The PDK used here is ASAP7 with modified .lib files: the timing, capacitance and power values were changed, while the .lef, .gds and wire RC files are unchanged. All results below are for the modified .lib, and differ from what the original PDK gives.

===== src/rtl/muldiv_seq_pkg.sv =====
// Shared definitions for the MUL AB / DIV AB sequencer: op codes, state
// encoding, PSW bit positions and the PSW rebuild helper.
package muldiv_seq_pkg;

  localparam logic mul_ab = 1'b0;
  localparam logic div_ab = 1'b1;

  typedef enum logic [1:0] {
    ST_IDLE = 2'd0,
    ST_MUL  = 2'd1,
    ST_DIV  = 2'd2,
    ST_DONE = 2'd3
  } state_e;

  localparam int psw_cy = 7;
  localparam int psw_ov = 2;
  localparam int psw_p  = 0;

  // Carry is always cleared, OV comes from the operation, parity follows new A.
  function automatic logic [7:0] make_psw(input logic [7:0] psw,
                                          input logic       ov,
                                          input logic [7:0] acc);
    logic [7:0] r;
    r         = psw;
    r[psw_cy] = 1'b0;
    r[psw_ov] = ov;
    r[psw_p]  = ^acc;
    return r;
  endfunction

endpackage


===== src/rtl/muldiv_step.sv =====
// One combinational iteration: shift-add for MUL, restoring subtract for DIV.
module muldiv_step
  import muldiv_seq_pkg::*;
(
  input  logic        op_i,
  input  logic [15:0] acc_i,
  input  logic [7:0]  qm_i,
  input  logic [7:0]  opnd_i,
  output logic [15:0] acc_o,
  output logic [7:0]  qm_o
);

  logic [8:0] sum;
  logic [8:0] shRem;
  logic       ge;
  logic [7:0] remSub;

  // The shifted remainder never exceeds 9 bits, and when it is >= divisor the
  // difference always fits in 8 bits, so an 8-bit subtract is sufficient.
  always_comb begin
    sum    = {1'b0, acc_i[15:8]} + {1'b0, opnd_i};
    shRem  = acc_i[15:7];
    ge     = shRem >= {1'b0, opnd_i};
    remSub = acc_i[14:7] - opnd_i;
    acc_o  = acc_i;
    qm_o   = qm_i;
    if (op_i == mul_ab) begin
      acc_o = qm_i[0] ? {sum, acc_i[7:1]} : {1'b0, acc_i[15:1]};
      qm_o  = {1'b0, qm_i[7:1]};
    end else if (ge) begin
      acc_o = {remSub, acc_i[6:0], 1'b0};
      qm_o  = {qm_i[6:0], 1'b1};
    end else begin
      acc_o = {acc_i[14:0], 1'b0};
      qm_o  = {qm_i[6:0], 1'b0};
    end
  end

endmodule


===== src/rtl/muldiv_seq.sv =====
// Multi-cycle sequencer for 8051 MUL AB / DIV AB: eight iterations, then a
// one-cycle done pulse with the new A, B and PSW held until the next result.
module muldiv_seq
  import muldiv_seq_pkg::*;
#(
  parameter bit ZERO_FAST = 1'b1
) (
  input  logic       clk,
  input  logic       rst,
  input  logic       start,
  input  logic       op,
  input  logic [7:0] a_in,
  input  logic [7:0] b_in,
  input  logic [7:0] psw_in,
  output logic       busy,
  output logic       done,
  output logic [7:0] a_out,
  output logic [7:0] b_out,
  output logic [7:0] psw_out
);

  state_e      state_q, state_d;
  logic [2:0]  cnt_q, cnt_d;
  logic [15:0] acc_q, acc_d;
  logic [7:0]  qm_q, qm_d;
  logic [7:0]  opnd_q, opnd_d;
  logic [7:0]  aLat_q, aLat_d;
  logic [7:0]  psw_q, psw_d;
  logic [7:0]  aOut_q, aOut_d;
  logic [7:0]  bOut_q, bOut_d;
  logic [7:0]  pswOut_q, pswOut_d;
  logic [15:0] stepAcc;
  logic [7:0]  stepQm;

  muldiv_step u_step (
    .op_i   (state_q == ST_DIV),
    .acc_i  (acc_q),
    .qm_i   (qm_q),
    .opnd_i (opnd_q),
    .acc_o  (stepAcc),
    .qm_o   (stepQm)
  );

  always_ff @(posedge clk) begin
    if (rst) begin
      state_q  <= ST_IDLE;
      cnt_q    <= '0;
      acc_q    <= '0;
      qm_q     <= '0;
      opnd_q   <= '0;
      aLat_q   <= '0;
      psw_q    <= '0;
      aOut_q   <= '0;
      bOut_q   <= '0;
      pswOut_q <= '0;
    end else begin
      state_q  <= state_d;
      cnt_q    <= cnt_d;
      acc_q    <= acc_d;
      qm_q     <= qm_d;
      opnd_q   <= opnd_d;
      aLat_q   <= aLat_d;
      psw_q    <= psw_d;
      aOut_q   <= aOut_d;
      bOut_q   <= bOut_d;
      pswOut_q <= pswOut_d;
    end
  end

  always_comb begin
    state_d  = state_q;
    cnt_d    = cnt_q;
    acc_d    = acc_q;
    qm_d     = qm_q;
    opnd_d   = opnd_q;
    aLat_d   = aLat_q;
    psw_d    = psw_q;
    aOut_d   = aOut_q;
    bOut_d   = bOut_q;
    pswOut_d = pswOut_q;
    case (state_q)
      ST_IDLE, ST_DONE: begin
        state_d = ST_IDLE;
        if (start) begin
          cnt_d  = '0;
          aLat_d = a_in;
          psw_d  = psw_in;
          if (op == mul_ab) begin
            state_d = ST_MUL;
            acc_d   = '0;
            qm_d    = b_in;
            opnd_d  = a_in;
          end else begin
            acc_d  = {8'h00, a_in};
            qm_d   = '0;
            opnd_d = b_in;
            if (ZERO_FAST && (b_in == 8'h00)) begin
              state_d  = ST_DONE;
              aOut_d   = a_in;
              bOut_d   = 8'h00;
              pswOut_d = make_psw(psw_in, 1'b1, a_in);
            end else begin
              state_d = ST_DIV;
            end
          end
        end
      end
      default: begin
        cnt_d = cnt_q + 3'd1;
        acc_d = stepAcc;
        qm_d  = stepQm;
        if (cnt_q == 3'd7) begin
          state_d = ST_DONE;
          if (state_q == ST_MUL) begin
            aOut_d   = stepAcc[7:0];
            bOut_d   = stepAcc[15:8];
            pswOut_d = make_psw(psw_q, |stepAcc[15:8], stepAcc[7:0]);
          end else if (opnd_q == 8'h00) begin
            // Full-length divide by zero iterates on garbage; the defined result overrides it.
            aOut_d   = aLat_q;
            bOut_d   = 8'h00;
            pswOut_d = make_psw(psw_q, 1'b1, aLat_q);
          end else begin
            aOut_d   = stepQm;
            bOut_d   = stepAcc[15:8];
            pswOut_d = make_psw(psw_q, 1'b0, stepQm);
          end
        end
      end
    endcase
  end

  assign busy    = (state_q == ST_MUL) || (state_q == ST_DIV);
  assign done    = (state_q == ST_DONE);
  assign a_out   = aOut_q;
  assign b_out   = bOut_q;
  assign psw_out = pswOut_q;

endmodule


===== config.mk =====
export PLATFORM = asap7
export DESIGN_NAME = muldiv_seq
export DESIGN_NICKNAME = d
export VERILOG_FILES = /design/src/rtl/muldiv_seq_pkg.sv /design/src/rtl/muldiv_step.sv /design/src/rtl/muldiv_seq.sv
export SDC_FILE = /design/constraint.sdc
export NUM_CORES = 1
export LEC_CHECK = 0
export BUFFER_PORTS_ARGS = -buffer_cell BUFx3_ASAP7_75t_R
export CAP_MARGIN = 25
export CORE_MARGIN = 1.2
export CORE_UTILIZATION = 50
export CORNER = TC
export DETAILED_ROUTE_END_ITERATION = 6
export GPL_ROUTABILITY_DRIVEN = 0
export GPL_TIMING_DRIVEN = 0
export PLACE_DENSITY = 0.82
export REMOVE_ABC_BUFFERS = 1
export SKIP_LAST_GASP = 1
export SLEW_MARGIN = 0
export SYNTH_ARGS = -nofsm -noshare
export SYNTH_HDL_FRONTEND = slang
export SYNTH_SLANG_ARGS = --single-unit
export TC_NLDM_LIB_FILES = /design/modified/asap7sc7p5t_AO_RVT_TT_nldm_211120.lib /design/modified/asap7sc7p5t_INVBUF_RVT_TT_nldm_220122.lib /design/modified/asap7sc7p5t_OA_RVT_TT_nldm_211120.lib /design/modified/asap7sc7p5t_SIMPLE_RVT_TT_nldm_211120.lib /design/modified/asap7sc7p5t_SEQ_RVT_TT_nldm_220123.lib

===== constraint.sdc =====
# times in ps, capacitances in fF
create_clock -name clk -period 590 [get_ports clk]
set_input_delay 59 -clock clk [delete_from_list [all_inputs] [get_ports clk]]
set_output_delay 59 -clock clk [all_outputs]
set_load 10 [all_outputs]

===== asap7_excerpts/config.mk =====
# Excerpt of asap7/config.mk
# The design's config.mk overrides what is set with ?=.
export DONT_USE_CELLS          = *x1p*_ASAP7* *xp*_ASAP7*
export DONT_USE_CELLS          += SDF* ICG*
export IO_PLACER_H             ?= M4
export IO_PLACER_V             ?= M5
export MIN_ROUTING_LAYER       ?= M2
export MIN_CLK_ROUTING_LAYER   ?= M4
export MAX_ROUTING_LAYER       ?= M7

===== asap7_excerpts/tech.lef =====
# Excerpt of asap7/lef/asap7_tech_1x_201209.lef
LAYER M1
  TYPE ROUTING ;
  DIRECTION VERTICAL ;
  PITCH 0.036 ;
  WIDTH 0.018 ;
END M1
LAYER M2
  TYPE ROUTING ;
  DIRECTION HORIZONTAL ;
  WIDTH 0.018 ;
  PITCH 0.045 0.036 ;
END M2
LAYER M3
  TYPE ROUTING ;
  DIRECTION VERTICAL ;
  PITCH 0.036 ;
  WIDTH 0.018 ;
END M3
LAYER M4
  TYPE ROUTING ;
  DIRECTION HORIZONTAL ;
  PITCH 0.048 ;
  WIDTH 0.024 ;
END M4
LAYER M5
  TYPE ROUTING ;
  DIRECTION VERTICAL ;
  PITCH 0.048 ;
  WIDTH 0.024 ;
END M5
LAYER M6
  TYPE ROUTING ;
  DIRECTION HORIZONTAL ;
  PITCH 0.064 ;
  WIDTH 0.032 ;
END M6
LAYER M7
  TYPE ROUTING ;
  DIRECTION VERTICAL ;
  PITCH 0.064 ;
  WIDTH 0.032 ;
  TYPE ROUTING ;
  DIRECTION VERTICAL ;
END M7
# Excerpt of asap7/lef/asap7sc7p5t_28_R_1x_220121a.lef
SITE asap7sc7p5t
  CLASS CORE ;
  SIZE 0.054 BY 0.270 ;
END asap7sc7p5t

===== asap7_excerpts/setRC.tcl =====
# Excerpt of asap7/setRC.tcl
# Resistance in kohm and capacitance in fF, per um of wire. Final timing uses extracted values instead.
set_layer_rc -layer M2 -resistance 4.62311E-02 -capacitance 1.84542E-01
set_layer_rc -layer M3 -resistance 3.63251E-02 -capacitance 1.53955E-01
set_layer_rc -layer M4 -resistance 2.03083E-02 -capacitance 1.89434E-01
set_layer_rc -layer M5 -resistance 1.93005E-02 -capacitance 1.71593E-01
set_layer_rc -layer M6 -resistance 1.18619E-02 -capacitance 1.76146E-01
set_layer_rc -layer M7 -resistance 1.25311E-02 -capacitance 1.47030E-01
set_wire_rc -signal -resistance 3.23151E-02 -capacitance 1.73323E-01
set_wire_rc -clock -resistance 5.13971E-02 -capacitance 1.44549E-01

===== asap7_excerpts/modified/cells.lib =====
/* modified .lib: these are not the original PDK's values */
/* An excerpt, not the whole library; the values are the modified ones that the flow read. Cells:
   for some kinds of gate, the type with the most total area after synthesis. Some cells of the
   worst setup path after layout are included. Some of that path's arcs have their delay table, with
   only the index points near the path's slews and loads. Of an arc's conditions, only those that
   set its delay on the path are kept. Further tables are examples, with their first few index
   points only. Units and nominal conditions, the same in each file, are given once. Everything else
   is left out. */
/* /design/modified/asap7sc7p5t_AO_RVT_TT_nldm_211120.lib (modified) */
library (asap7sc7p5t_AO_RVT_TT_nldm_211120) {
  delay_model : table_lookup;
  capacitive_load_unit (1,ff);
  leakage_power_unit : "1pW";
  time_unit : "1ps";
  voltage_unit : "1V";
  nom_voltage : 0.7;
  lu_table_template (delay_template_7x7_x1) {
    variable_1 : input_net_transition;
    variable_2 : total_output_net_capacitance;
  }
  cell (AO211x2_ASAP7_75t_R) {
    area : 0.23328;
    pin (Y) {
      direction : output;
      function : "(A1 * A2) + (B) + (C)";
      timing () {
        related_pin : "B";
        timing_sense : positive_unate;
        timing_type : combinational;
        when : "(A1 * !A2 * !C)";
        cell_rise (delay_template_7x7_x1) {
          index_1 ("40, 80");
          index_2 ("1.44, 2.88");
          values ( \
            "50.1279, 55.4555", \
            "64.4047, 70.0512" \
          );
        }
      }
    }
    pin (A1) {
      direction : input;
      capacitance : 1.19414;
    }
    pin (A2) {
      direction : input;
      capacitance : 1.12515;
    }
    pin (B) {
      direction : input;
      capacitance : 1.08258;
    }
    pin (C) {
      direction : input;
      capacitance : 1.13503;
    }
  }
  cell (AO21x1_ASAP7_75t_R) {
    area : 0.08748;
    leakage_power () {
      value : 61.8798;
    }
    pin (Y) {
      direction : output;
      function : "(A1 * A2) + (B)";
    }
    pin (A1) {
      direction : input;
      capacitance : 0.733953;
    }
    pin (A2) {
      direction : input;
      capacitance : 0.752426;
    }
    pin (B) {
      direction : input;
      capacitance : 0.753373;
    }
  }
}
/* /design/modified/asap7sc7p5t_INVBUF_RVT_TT_nldm_220122.lib (modified) */
library (asap7sc7p5t_INVBUF_RVT_TT_nldm_211120) {
  lu_table_template (delay_template_7x7_x1) {
    variable_1 : input_net_transition;
    variable_2 : total_output_net_capacitance;
  }
  cell (BUFx2_ASAP7_75t_R) {
    area : 0.0729;
    leakage_power () {
      value : 92.7697;
    }
    pin (Y) {
      direction : output;
      function : "A";
      timing () {
        related_pin : "A";
        timing_sense : positive_unate;
        timing_type : combinational;
        cell_rise (delay_template_7x7_x1) {
          index_1 ("5, 10, 20");
          index_2 ("1.44, 2.88");
          values ( \
            "22.4522, 26.8481", \
            "24.809, 29.1125", \
            "29.0921, 33.4246" \
          );
        }
      }
    }
    pin (A) {
      direction : input;
      capacitance : 0.694563;
    }
  }
  cell (INVx1_ASAP7_75t_R) {
    area : 0.04374;
    leakage_power () {
      value : 20.4635;
    }
    pin (Y) {
      direction : output;
      function : "!A";
      timing () {
        related_pin : "A";
        timing_sense : negative_unate;
        timing_type : combinational;
        cell_rise (delay_template_7x7_x1) {
          index_1 ("5, 10, 20");
          index_2 ("0.72, 1.44, 2.88");
          values ( \
            "7.11436, 10.1365, 16.0428", \
            "8.96034, 11.9644, 17.8323", \
            "11.941, 15.7267, 21.7995" \
          );
        }
      }
    }
    pin (A) {
      direction : input;
      capacitance : 0.669522;
    }
  }
}
/* /design/modified/asap7sc7p5t_OA_RVT_TT_nldm_211120.lib (modified) */
library (asap7sc7p5t_OA_RVT_TT_nldm_211120) {
  lu_table_template (delay_template_7x7_x1) {
    variable_1 : input_net_transition;
    variable_2 : total_output_net_capacitance;
  }
  power_lut_template (power_template_7x7_x1) {
    variable_1 : input_transition_time;
    variable_2 : total_output_net_capacitance;
  }
  cell (OA211x2_ASAP7_75t_R) {
    area : 0.11664;
    leakage_power () {
      value : 93.4831;
    }
    pin (Y) {
      direction : output;
      function : "(A1 * B * C) + (A2 * B * C)";
      internal_power () {
        related_pin : "C";
        when : "(!A1 * A2 * B)";
        rise_power (power_template_7x7_x1) {
          index_1 ("5, 10, 20");
          index_2 ("1.44, 2.88, 5.76");
          values ( \
            "0.193398, 0.199751, 0.207867", \
            "0.191372, 0.197868, 0.206542", \
            "0.18993, 0.195927, 0.20408" \
          );
        }
      }
    }
    pin (A1) {
      direction : input;
      capacitance : 0.673567;
    }
    pin (A2) {
      direction : input;
      capacitance : 0.713333;
    }
    pin (B) {
      direction : input;
      capacitance : 0.543461;
    }
    pin (C) {
      direction : input;
      capacitance : 0.558147;
    }
  }
  cell (OA31x2_ASAP7_75t_R) {
    area : 0.2187;
    pin (Y) {
      direction : output;
      function : "(A1 * B1) + (A2 * B1) + (A3 * B1)";
      timing () {
        related_pin : "A3";
        timing_sense : positive_unate;
        timing_type : combinational;
        cell_rise (delay_template_7x7_x1) {
          index_1 ("10, 20, 40");
          index_2 ("1.44, 2.88");
          values ( \
            "23.2478, 26.6985", \
            "25.8686, 29.2851", \
            "30.9437, 34.3923" \
          );
        }
      }
    }
    pin (A1) {
      direction : input;
      capacitance : 1.21682;
    }
    pin (A2) {
      direction : input;
      capacitance : 1.22312;
    }
    pin (A3) {
      direction : input;
      capacitance : 1.46782;
    }
    pin (B1) {
      direction : input;
      capacitance : 0.692484;
    }
  }
}
/* /design/modified/asap7sc7p5t_SIMPLE_RVT_TT_nldm_211120.lib (modified) */
library (asap7sc7p5t_SIMPLE_RVT_TT_nldm_211120) {
  lu_table_template (delay_template_7x7_x1) {
    variable_1 : input_net_transition;
    variable_2 : total_output_net_capacitance;
  }
  power_lut_template (power_template_7x7_x1) {
    variable_1 : input_transition_time;
    variable_2 : total_output_net_capacitance;
  }
  cell (AND2x2_ASAP7_75t_R) {
    area : 0.08748;
    leakage_power () {
      value : 52.4251;
    }
    pin (Y) {
      direction : output;
      function : "(A * B)";
      timing () {
        related_pin : "A";
        timing_sense : positive_unate;
        timing_type : combinational;
        cell_rise (delay_template_7x7_x1) {
          index_1 ("5, 10");
          index_2 ("1.44, 2.88, 5.76");
          values ( \
            "29.2362, 34.6273, 43.9939", \
            "31.0586, 36.4335, 45.8361" \
          );
        }
      }
    }
    pin (A) {
      direction : input;
      capacitance : 0.686323;
    }
    pin (B) {
      direction : input;
      capacitance : 0.747377;
    }
  }
  cell (FAx1_ASAP7_75t_R) {
    area : 0.20412;
    pin (CON) {
      direction : output;
      function : "(!A * !B) + (!A * !CI) + (!B * !CI)";
    }
    pin (SN) {
      direction : output;
      function : "(A * B * !CI) + (A * !B * CI) + (!A * B * CI) + (!A * !B * !CI)";
      timing () {
        related_pin : "CI";
        timing_sense : non_unate;
        timing_type : combinational;
        cell_rise (delay_template_7x7_x1) {
          index_1 ("10, 20, 40");
          index_2 ("0.72, 1.44, 2.88, 5.76");
          values ( \
            "51.6816, 70.1156, 106.941, 180.269", \
            "55.7711, 74.6051, 111.287, 185.075", \
            "63.4416, 83.2778, 120.55, 193.445" \
          );
        }
      }
    }
    pin (A) {
      direction : input;
      capacitance : 1.82696;
    }
    pin (B) {
      direction : input;
      capacitance : 1.99671;
    }
    pin (CI) {
      direction : input;
      capacitance : 1.49446;
    }
  }
  cell (MAJx2_ASAP7_75t_R) {
    area : 0.13122;
    leakage_power () {
      value : 100.287;
    }
    pin (Y) {
      direction : output;
      function : "(A * B) + (A * C) + (B * C)";
    }
    pin (A) {
      direction : input;
      capacitance : 0.597618;
    }
    pin (B) {
      direction : input;
      capacitance : 1.12771;
    }
    pin (C) {
      direction : input;
      capacitance : 0.95901;
    }
  }
  cell (NAND2x1_ASAP7_75t_R) {
    area : 0.08748;
    leakage_power () {
      value : 62.9525;
    }
    pin (Y) {
      direction : output;
      function : "(!A) + (!B)";
      timing () {
        related_pin : "B";
        timing_sense : negative_unate;
        timing_type : combinational;
        cell_fall (delay_template_7x7_x1) {
          index_1 ("40, 80, 160");
          index_2 ("0.72, 1.44");
          values ( \
            "14.4521, 18.9271", \
            "17.8988, 23.9544", \
            "21.5826, 29.8151" \
          );
        }
      }
    }
    pin (A) {
      direction : input;
      capacitance : 1.20802;
    }
    pin (B) {
      direction : input;
      capacitance : 1.2082;
    }
  }
  cell (NOR2x1_ASAP7_75t_R) {
    area : 0.08748;
    leakage_power () {
      value : 41.0314;
    }
    pin (Y) {
      direction : output;
      function : "(!A * !B)";
    }
    pin (A) {
      direction : input;
      capacitance : 1.27173;
    }
    pin (B) {
      direction : input;
      capacitance : 1.29182;
    }
  }
  cell (NOR2x2_ASAP7_75t_R) {
    area : 0.1458;
    pin (Y) {
      direction : output;
      function : "(!A * !B)";
      timing () {
        related_pin : "B";
        timing_sense : negative_unate;
        timing_type : combinational;
        cell_rise (delay_template_7x7_x1) {
          index_1 ("40, 80");
          index_2 ("1.44, 2.88");
          values ( \
            "23.4176, 30.3336", \
            "29.7649, 39.2665" \
          );
        }
      }
    }
    pin (A) {
      direction : input;
      capacitance : 2.4521;
    }
    pin (B) {
      direction : input;
      capacitance : 2.60455;
    }
  }
  cell (OR3x1_ASAP7_75t_R) {
    area : 0.08748;
    leakage_power () {
      value : 35.5631;
    }
    pin (Y) {
      direction : output;
      function : "(A) + (B) + (C)";
    }
    pin (A) {
      direction : input;
      capacitance : 0.739386;
    }
    pin (B) {
      direction : input;
      capacitance : 0.691328;
    }
    pin (C) {
      direction : input;
      capacitance : 0.691685;
    }
  }
  cell (OR5x1_ASAP7_75t_R) {
    area : 0.11664;
    pin (Y) {
      direction : output;
      function : "(A) + (B) + (C) + (D) + (E)";
      timing () {
        related_pin : "A";
        timing_sense : positive_unate;
        timing_type : combinational;
        cell_rise (delay_template_7x7_x1) {
          index_1 ("20, 40");
          index_2 ("1.44, 2.88, 5.76");
          values ( \
            "21.7972, 26.9938, 37.0476", \
            "26.2703, 31.6349, 41.69" \
          );
        }
      }
    }
    pin (A) {
      direction : input;
      capacitance : 0.645826;
    }
    pin (B) {
      direction : input;
      capacitance : 0.587084;
    }
    pin (C) {
      direction : input;
      capacitance : 0.585008;
    }
    pin (D) {
      direction : input;
      capacitance : 0.585795;
    }
    pin (E) {
      direction : input;
      capacitance : 0.63243;
    }
  }
  cell (TIELOx1_ASAP7_75t_R) {
    area : 0.04374;
    leakage_power () {
      value : 0.778127;
    }
    pin (L) {
      direction : output;
      function : "0";
    }
  }
  cell (XNOR2x2_ASAP7_75t_R) {
    area : 0.16038;
    leakage_power () {
      value : 85.1533;
    }
    pin (Y) {
      direction : output;
      function : "(A * B) + (!A * !B)";
      timing () {
        related_pin : "A";
        timing_sense : positive_unate;
        timing_type : combinational;
        when : "B";
        cell_rise (delay_template_7x7_x1) {
          index_1 ("5, 10");
          index_2 ("1.44, 2.88, 5.76");
          values ( \
            "31.9521, 37.3444, 46.6048", \
            "33.6367, 39.0284, 48.2907" \
          );
        }
      }
      internal_power () {
        related_pin : "B";
        when : "!A";
        rise_power (power_template_7x7_x1) {
          index_1 ("5, 10, 20");
          index_2 ("1.44, 2.88, 5.76");
          values ( \
            "0.563145, 0.572158, 0.581016", \
            "0.558592, 0.567232, 0.575765", \
            "0.551887, 0.560527, 0.569546" \
          );
        }
      }
    }
    pin (A) {
      direction : input;
      capacitance : 1.06019;
    }
    pin (B) {
      direction : input;
      capacitance : 1.02498;
    }
  }
}
/* /design/modified/asap7sc7p5t_SEQ_RVT_TT_nldm_220123.lib (modified) */
library (asap7sc7p5t_SEQ_RVT_TT_nldm_220123) {
  lu_table_template (delay_template_7x7) {
    variable_1 : input_net_transition;
    variable_2 : total_output_net_capacitance;
  }
  power_lut_template (passive_power_template_7x1) {
    variable_1 : input_transition_time;
  }
  cell (DFFHQNx1_ASAP7_75t_R) {
    area : 0.2916;
    leakage_power () {
      value : 110.274;
    }
    pin (QN) {
      direction : output;
      function : "IQN";
    }
    pin (CLK) {
      direction : input;
      capacitance : 0.721599;
      internal_power () {
        when : "(!D * !QN)";
        fall_power (passive_power_template_7x1) {
          index_1 ("5, 10, 20");
          values ( \
            "0.418901, 0.416396, 0.412089" \
          );
        }
      }
    }
    pin (D) {
      direction : input;
      capacitance : 0.849409;
    }
    ff (IQN,IQNN) {
      clocked_on : "CLK";
      next_state : "!D";
    }
  }
  cell (DFFHQNx2_ASAP7_75t_R) {
    area : 0.30618;
    pin (QN) {
      direction : output;
      function : "IQN";
      timing () {
        related_pin : "CLK";
        timing_sense : non_unate;
        timing_type : rising_edge;
        cell_fall (delay_template_7x7) {
          index_1 ("20, 40");
          index_2 ("2.88, 5.76, 11.52");
          values ( \
            "82.3427, 93.7084, 110.321", \
            "89.1898, 100.56, 117.177" \
          );
        }
      }
    }
    pin (CLK) {
      direction : input;
      capacitance : 0.721786;
    }
    pin (D) {
      direction : input;
      capacitance : 0.849724;
    }
    ff (IQN,IQNN) {
      clocked_on : "CLK";
      next_state : "!D";
    }
  }
}

The following results are with the modified .lib, not the original.
## After elaboration in Yosys (flattened, before gate mapping)

Cells that the tools add are included.

| word-level totals | value |
|---|---|
| flip-flop bits (word level) | 76 |
| input port bits | 28 |
| output and inout bits | 26 |

| operators by class | value |
|---|---|
| $lt $le $gt $ge | 1 |
| add/subtract/negate cells | 3 |
| multiplexer cells | 40 |
| eq/ne operators | 7 |
| reductions and logical operators | 13 |

Operators by type and width:

| cell | number |
|---|---|
| $mux W8 | 25 |
| $mux W16 | 5 |
| $reduce_xor A8 Y1 | 4 |
| $logic_not A8 Y1 | 2 |
| $mux W3 | 4 |
| $add A8 B8 Y9 | 1 |
| $ge A9 B8 Y1 | 1 |
| $mux W2 | 4 |
| $reduce_or A8 Y1 | 1 |
| $sub A8 B8 Y8 | 1 |
| $ne A2 B2 Y1 const B | 3 |
| $eq A2 B2 Y1 const B | 2 |
| $reduce_and A4 Y1 | 1 |
| $add A3 B1 Y3 const B | 1 |
| $eq A3 B3 Y1 const B | 1 |
| $eq A2 B1 Y1 const B | 1 |
| $logic_not A2 Y1 | 1 |
| $mux W1 | 2 |
| $reduce_and A2 Y1 | 1 |
| $reduce_bool A2 Y1 | 1 |
| $reduce_or A2 Y1 | 1 |
| $logic_or A1 B1 Y1 | 1 |

## Depth between registers and ports, before layout

| depth | value |
|---|---|
| word-level depth | 8 |
| gate-level depth with buffers | 14 |

## Hierarchy

From an unflattened synthesis, not the netlist that was laid out.

| unflattened totals | value |
|---|---|
| cell total of the unflattened synthesis | 686 |
| area, all modules | 81.006 µm² |

Modules (own cells, without submodules):

| module | area an instance (µm²) | times used | sequential area each (µm²) | cells an instance |
|---|---|---|---|---|
| muldiv_seq | 60.157 | 1 | 21.287 | 493 |
| muldiv_step | 20.849 | 1 | 0.000 | 193 |

## Worst setup path after synthesis

OpenSTA, ideal clock, no wires.

| path | value |
|---|---|
| path type | register -> register |
| from | register acc_q[8] |
| to | register pswOut_q[2] (netlist: psw_out[2]) |
| buffers on the path | 0 |
| arrival | 597.1 ps |
| library setup time | 23.8 ps |
| data required time | 566.2 ps |
| cell stages (with the launch flop) | 13 |
| path slack | -31.0 ps |
| cell sequence | DFFHQNx1 -> NOR2x1 -> FAx1 -> MAJx2 -> MAJx2 -> FAx1 -> NAND2x1 -> OA211x2 -> AO21x1 -> AOI211x1 -> AO211x2 -> OR5x1 -> OA31x2 |

| between the ends | value |
|---|---|
| longest elaborated chain between the ends | 7 |
| elaborated cells on any way between the ends | 10 |
| those cells by class | add/sub: 2; order compare: 1; mux: 6; reduce/logical: 1 |

Ends and longest elaborated chain:

| element | RTL line | text |
|---|---|---|
| from (decl) | muldiv_seq.sv:24 | `logic [15:0] acc_q, acc_d;` |
| from (signal assigned) | muldiv_seq.sv:48 | `acc_q <= '0;` |
| from (signal assigned) | muldiv_seq.sv:59 | `acc_q <= acc_d;` |
| $add A8 B8 Y9 (tied with other cells) | muldiv_step.sv:21 | `sum = {1'b0, acc_i[15:8]} + {1'b0, opnd_i};` |
| $mux W16, on equally long branches | muldiv_step.sv:28, muldiv_step.sv:30 |  |
| $mux W16 (*) | muldiv_step.sv:27 | `if (op_i == mul_ab) begin` |
| $reduce_or A8 Y1 (*) | muldiv_seq.sv:117 | `pswOut_d = make_psw(psw_q, \|stepAcc[15:8], stepAcc[7:0]);` |
| $mux W3 (*) | muldiv_seq.sv:114 | `if (state_q == ST_MUL) begin` |
| $mux W8 (*) | muldiv_seq.sv:112 | `if (cnt_q == 3'd7) begin` |
| $mux W8 (*) | muldiv_seq.sv:81 | `case (state_q)` |
| to (signal assigned) | muldiv_seq.sv:66 | `pswOut_q <= pswOut_d;` |
| to (decl) | muldiv_seq.sv:31 | `logic [7:0] pswOut_q, pswOut_d;` |

Every way passes the cells marked *; elsewhere a longest branch is shown, timed or not. The select of a mux whose other input is x is not followed.
A chain may end at the register's enable or synchronous reset.

## Final worst setup path

| path | value |
|---|---|
| from | register opnd_q[0] |
| to | register pswOut_q[2] (netlist: psw_out[2]) |

| between the ends | value |
|---|---|
| longest elaborated chain between the ends | 7 |
| elaborated cells on any way between the ends | 12 |
| those cells by class | add/sub: 2; order compare: 1; mux: 7; reduce/logical: 2 |

Ends and longest elaborated chain:

| element | RTL line | text |
|---|---|---|
| from (decl) | muldiv_seq.sv:26 | `logic [7:0] opnd_q, opnd_d;` |
| from (signal assigned) | muldiv_seq.sv:61 | `opnd_q <= opnd_d;` |
| $add A8 B8 Y9 (tied with other cells) | muldiv_step.sv:21 |  |
| $mux W16, on equally long branches | muldiv_step.sv:28, muldiv_step.sv:30 |  |
| $mux W16 | muldiv_step.sv:27 |  |
| $reduce_or A8 Y1 | muldiv_seq.sv:117 |  |
| $mux W3 (*) | muldiv_seq.sv:114 |  |
| $mux W8 (*) | muldiv_seq.sv:112 |  |
| $mux W8 (*) | muldiv_seq.sv:81 |  |

Marked as above.

## Use of the excerpt's cells after synthesis

Cells by type:

| cell type | number | area of all instances (µm²) |
|---|---|---|
| DFFHQNx1 | 73 | 21.287 |
| OA211x2 | 58 | 6.765 |
| XNOR2x2 | 37 | 5.934 |
| NAND2x1 | 48 | 4.199 |
| AO21x1 | 42 | 3.674 |
| AND2x2 | 41 | 3.587 |
| BUFx2 | 37 | 2.697 |
| INVx1 | 59 | 2.581 |
| NOR2x1 | 28 | 2.449 |
| OR3x1 | 26 | 2.274 |
| MAJx2 | 10 | 1.312 |
| FAx1 | 4 | 0.816 |
| OA31x2 | 2 | 0.437 |
| AO211x2 | 1 | 0.233 |
| OR5x1 | 2 | 0.233 |
| TIELOx1 | 1 | 0.044 |
| other types (31) | 177 | 22.132 |
| all cells | 646 | 80.657 |

## Cell delays on the worst setup path of the routed design

With extracted wires. A load is pins plus wire; the timer also models wire resistance, so a delay can differ from the table's value at that load.

| launch | value |
|---|---|
| path type | register -> register |
| clock arrival at the launching flip-flop | 94.2 ps |

Arcs:

| cell type | arc | edge in and out | wire delay to the input (ps) | slew at the input (ps) | fanout | load capacitance (fF) | cell delay (ps) |
|---|---|---|---|---|---|---|---|
| DFFHQNx2 | CLK->QN | rise->fall | 0.0 | 39.1 | 2 | 3.98 | 93.0 |
| NOR2x2 | B->Y | fall->rise | 0.5 | 42.7 | 1 | 1.68 | 25.0 |
| FAx1 | CI->CON | rise->fall | 0.1 | 29.8 | 2 | 2.10 | 43.5 |
| MAJx2 | C->Y | fall->fall | 0.2 | 58.4 | 2 | 2.14 | 60.6 |
| MAJx2 | C->Y | fall->fall | 0.3 | 25.6 | 1 | 1.53 | 47.9 |
| FAx1 | CI->SN | fall->rise | 0.1 | 22.6 | 1 | 1.65 | 80.7 |
| NAND2x1 | B->Y | rise->fall | 0.3 | 104.7 | 1 | 0.63 | 18.2 |
| OA211x2 | C->Y | fall->fall | 0.0 | 25.0 | 1 | 1.09 | 37.8 |
| AO21x1 | B->Y | fall->fall | 0.1 | 14.6 | 1 | 1.25 | 37.1 |
| AOI211x1 | B->Y | fall->rise | 0.1 | 20.0 | 2 | 2.47 | 39.3 |
| AO211x2 | B->Y | rise->rise | 0.4 | 70.0 | 1 | 0.87 | 58.6 |
| OR5x1 | A->Y | rise->rise | 0.1 | 20.6 | 1 | 1.60 | 22.5 |
| OA31x2 | A3->Y | rise->rise | 0.1 | 16.9 | 1 | 0.93 | 23.8 |

| at the end point | value |
|---|---|
| arrival | 684.7 ps |
| data required time | 672.6 ps |
| path slack | -12.0 ps |

The following results are with the modified .lib, not the original.
==> results.tsv <==
stage	metric	value	unit
status	status	finished with violations	
status	violated checks	negative setup slack	
sta	post-layout min period	602	ps
cts	H-tree Lvls	3	
min_path	HP Class	in2reg	
placed_design	Area after DPL	84.1	um^2
route	per-cell routed wire length	2.38	um
layout	FF+latch area	21.4	um^2
global_routing	M4 Resource Use GR	2.33	%
layout	final core utilization	57.3	%
route	Final ANT Viol Nets	0	
setup_path	reg2reg setup slack	-12	ps
floorplanning	Die X	15.1	um
layout	# fillers	755	
setup_path	R2R Path Start	opnd_q[0]	
sta	Pins Over Slew Limit	0	
layout	Final Cell Area	89.9	um^2
cts	Clock Pin Slew Worst Setup and Hold Paths	42	ps
layout	most common cell after layout, fill and taps aside	BUFx3	
route	DRT Pass-1 Iters	4	
sta	Setup Skew	8.01	ps
layout	Synth-to-Final Area Change	11.4	%
synthesis	synth unique cells	47	
sta	Hold WS	10.1	ps
layout	most frequent cells in the layout	BUFx3, DFFHQNx1, OA211x2, INVx1, NAND2x1	
sta	Final setup viols	5	
synthesis	Avg Inst Size Synth	0.125	um^2
min_path	Worst Hold Path EP	psw_q[4]	
cts	clk buf depth	2	
sta	RSZ-0062 raised after global routing	true	
power_and_ir_drop	Pleak	44.3	nW
route	via count	6347	
setup_path	startpoint class of the critical path	flip-flop	
floorplanning	die area	228	um^2
synthesis	Synth Warn #	1	
layout	share of cells above drive strength 1	47.6	%
setup_path	Crit Path Max Fanout	2	
floorplanning	initial cell density of the core	51.4	%
route	DRT iter0 DRCs	153	
min_path	Hold Path Origin	psw_in[4]	
synthesis	top cell type's share of synthesized area	26.4	%
floorplanning	Placeable Area	157	um^2
route	Vias/cell	8.00	
sta	slew margin rel.	33.1	%
cts	Num CTS Buffers	9	
power_and_ir_drop	Power per Cell Area	7420	nW/um^2
setup_path	reg-to-reg endpoint	psw_out[2]	
synthesis	synthesized flop and latch total	73	
layout	Final nets	728	
route	DRT Wirelength	1890	um
global_routing	M2 Track Usage GR	21.1	%
cts	CTS tree	done	
synthesis	Synth area leader	DFFHQNx1	
global_routing	grt M3 use	21.9	%
global_routing	largest net degree at the start of global routing	32	
sta	fmax	1660	MHz
global_routing	GRT overflow	0	
sta	setup ws final	-12.0	ps
setup_path	critical setup path kind	reg2reg	
floorplanning	IO Count	54	
setup_path	Worst Setup End Kind	flip-flop	
setup_path	WP data required	673	ps
layout	multi-input logic area	52.1	um^2
synthesis	largest cells by area after synthesis	DFFHQNx1, OA211x2, XNOR2x2, NAND2x1, AO21x1	
sta	Tightest Pin Transition	214	ps
synthesis	Syn Inst Count	646	
floorplanning	row cnt	46	
run	max-cap violations	0	
global_routing	first-pass GRT wire length	2910	um
global_routing	number of global-route vias before repair	5823	
placed_design	Post-DP HPWL	1270	um
sta	Final Cycle Share	102	%
floorplanning	Die Y	15.1	um
cts	clock latency on the worst-skew pair	96	ps
layout	ANT cells	0	
synthesis	post-synthesis sequential area ratio	26.4	%
route	Remaining DRCs	0	
global_routing	total track usage	9.91	%
min_path	Cells on Worst Hold Path	3	
sta	Fin. Hold Viols	0	
synthesis	Synth Cell Area	80.7	um^2
cts	root buf cell	BUFx4	
global_routing	Most Crowded Layer GR	M3	
cts	clock sink count	73	
setup_path	r2r worst-path depth	12	
power_and_ir_drop	worst IR drop on VDD	2.07	mV
placed_design	port buffer count	49	
setup_path	Arr. time, crit path	685	ps
==> layer usage <==
layer / wire [um] / vias to the layer above / part of all wire, %
M7: 0 / - / 0
M6: 0 / 0 / 0
M5: 53 / 0 / 2.8
M4: 183 / 54 / 9.7
M3: 1010 / 457 / 53
M2: 643 / 3508 / 34
M1: - / 2328 / -
==> power breakdown <==
part / switching (W) / internal, W / total (W)
Combinational: 0.000206 / 0.000170 / 0.000376
Sequential: 0.0000349 / 0.000131 / 0.000166
Clock: 0.0000761 / 0.0000494 / 0.000125
Total: 0.000317 / 0.000350 / 0.000667
==> critical path, cell delays in order, from the launching register on <==
cell and delay [ps]:
DFFHQNx2 93, NOR2x2 25, FAx1 44, MAJx2 61, MAJx2 48, FAx1 81, NAND2x1 18, OA211x2 38
AO21x1 37, AOI211x1 39, AO211x2 59, OR5x1 22, OA31x2 24
==> registers in the layout, summed over array words and instances, names as in the netlist <==
signal and flops:
cnt_q 3, psw_q 5, state_q 2, qm_q 8
aLat_q 8, acc_q 16, a_out 8, opnd_q 8
psw_out 7, b_out 8
==> area by class of cell <==
cell class              count  share of cell area, %
multi-input cells         457                   58.0
tie cells                   1                 0.0487
flip-flops and latches     73                   23.8
clock buffers              13                   1.96
inverters                  65                   3.65
repair buffers             89                   9.28
well taps                  92                   2.98
clock inverters             3                  0.341
==> Yosys cell counts (all sizes together) <==
library cell,count
OA22,2
OA31,2
OA21,28
AOI221,1
BUF,52
NAND2,48
AO211,1
OR4,5
OA222,2
OA211,58
OR5,2
XOR2,8
AO21,44
DFFHQN,73
OAI22,4
AOI211,14
AOI21,9
OA221,1
MAJ,10
AND4,2
AOI22,6
OR2,10
AO22,11
TIELO,1
FA,4
XNOR2,41
INV,65
AO32,2
OAI21,7
AO221,14
OR3,26
AND2,44
NAND3,1
AND3,20
NOR2,28
==> through the flow <==
step	TNS (ps)	setup WS [ps]	total power, W	cells
after CTS	-25.8	-10.4	0.000655	785
after detailed placement	-6533	-229	0.000520	740
after floorplan	-7337	-300	0.000469	594
after global routing	-125	-27.9	0.000683	793
after global placement	-14281	-428	0.000513	735
final	-42.6	-12.0	0.000667	793
==> how the worst max path moves through the flow <==
stage / start / end / slack (ps) / depth (start not counted)
finish: opnd_q[0] / psw_out[2] / -12 / 12
global route: opnd_q[0] / acc_q[11] / -28 / 12
global placement: state_q[1] / psw_out[2] / -428 / 8
detailed placement: state_q[0] / psw_out[2] / -229 / 8
floorplan: state_q[1] / psw_out[2] / -300 / 8
CTS: opnd_q[0] / psw_out[2] / -10 / 12
==> cell families after synthesis <==
kind of cell             count (synthesis)  share of synthesized area (%)
other                                    1                         0.0542
adder cells (fa/ha/maj)                 14                           2.64
AO/OA/AOI/OAI                          206                           30.7
flip-flops                              73                           26.4
buffers and inverters                  117                           9.67
XOR/XNOR                                49                           9.82
AND/OR/NAND/NOR                        186                           20.7
==> what timing repair did <==
item                                    in CTS  in global routing
pin swaps                                   12                  5
endpoints found under the hold margin       12                  0
endpoints found under the setup margin      65                  8
gates resized for setup                     14                  0
gates cloned                                 2                  0
setup buffers                               15                  6
hold buffers                                12                  0
(Power assumes the default switching activity.)
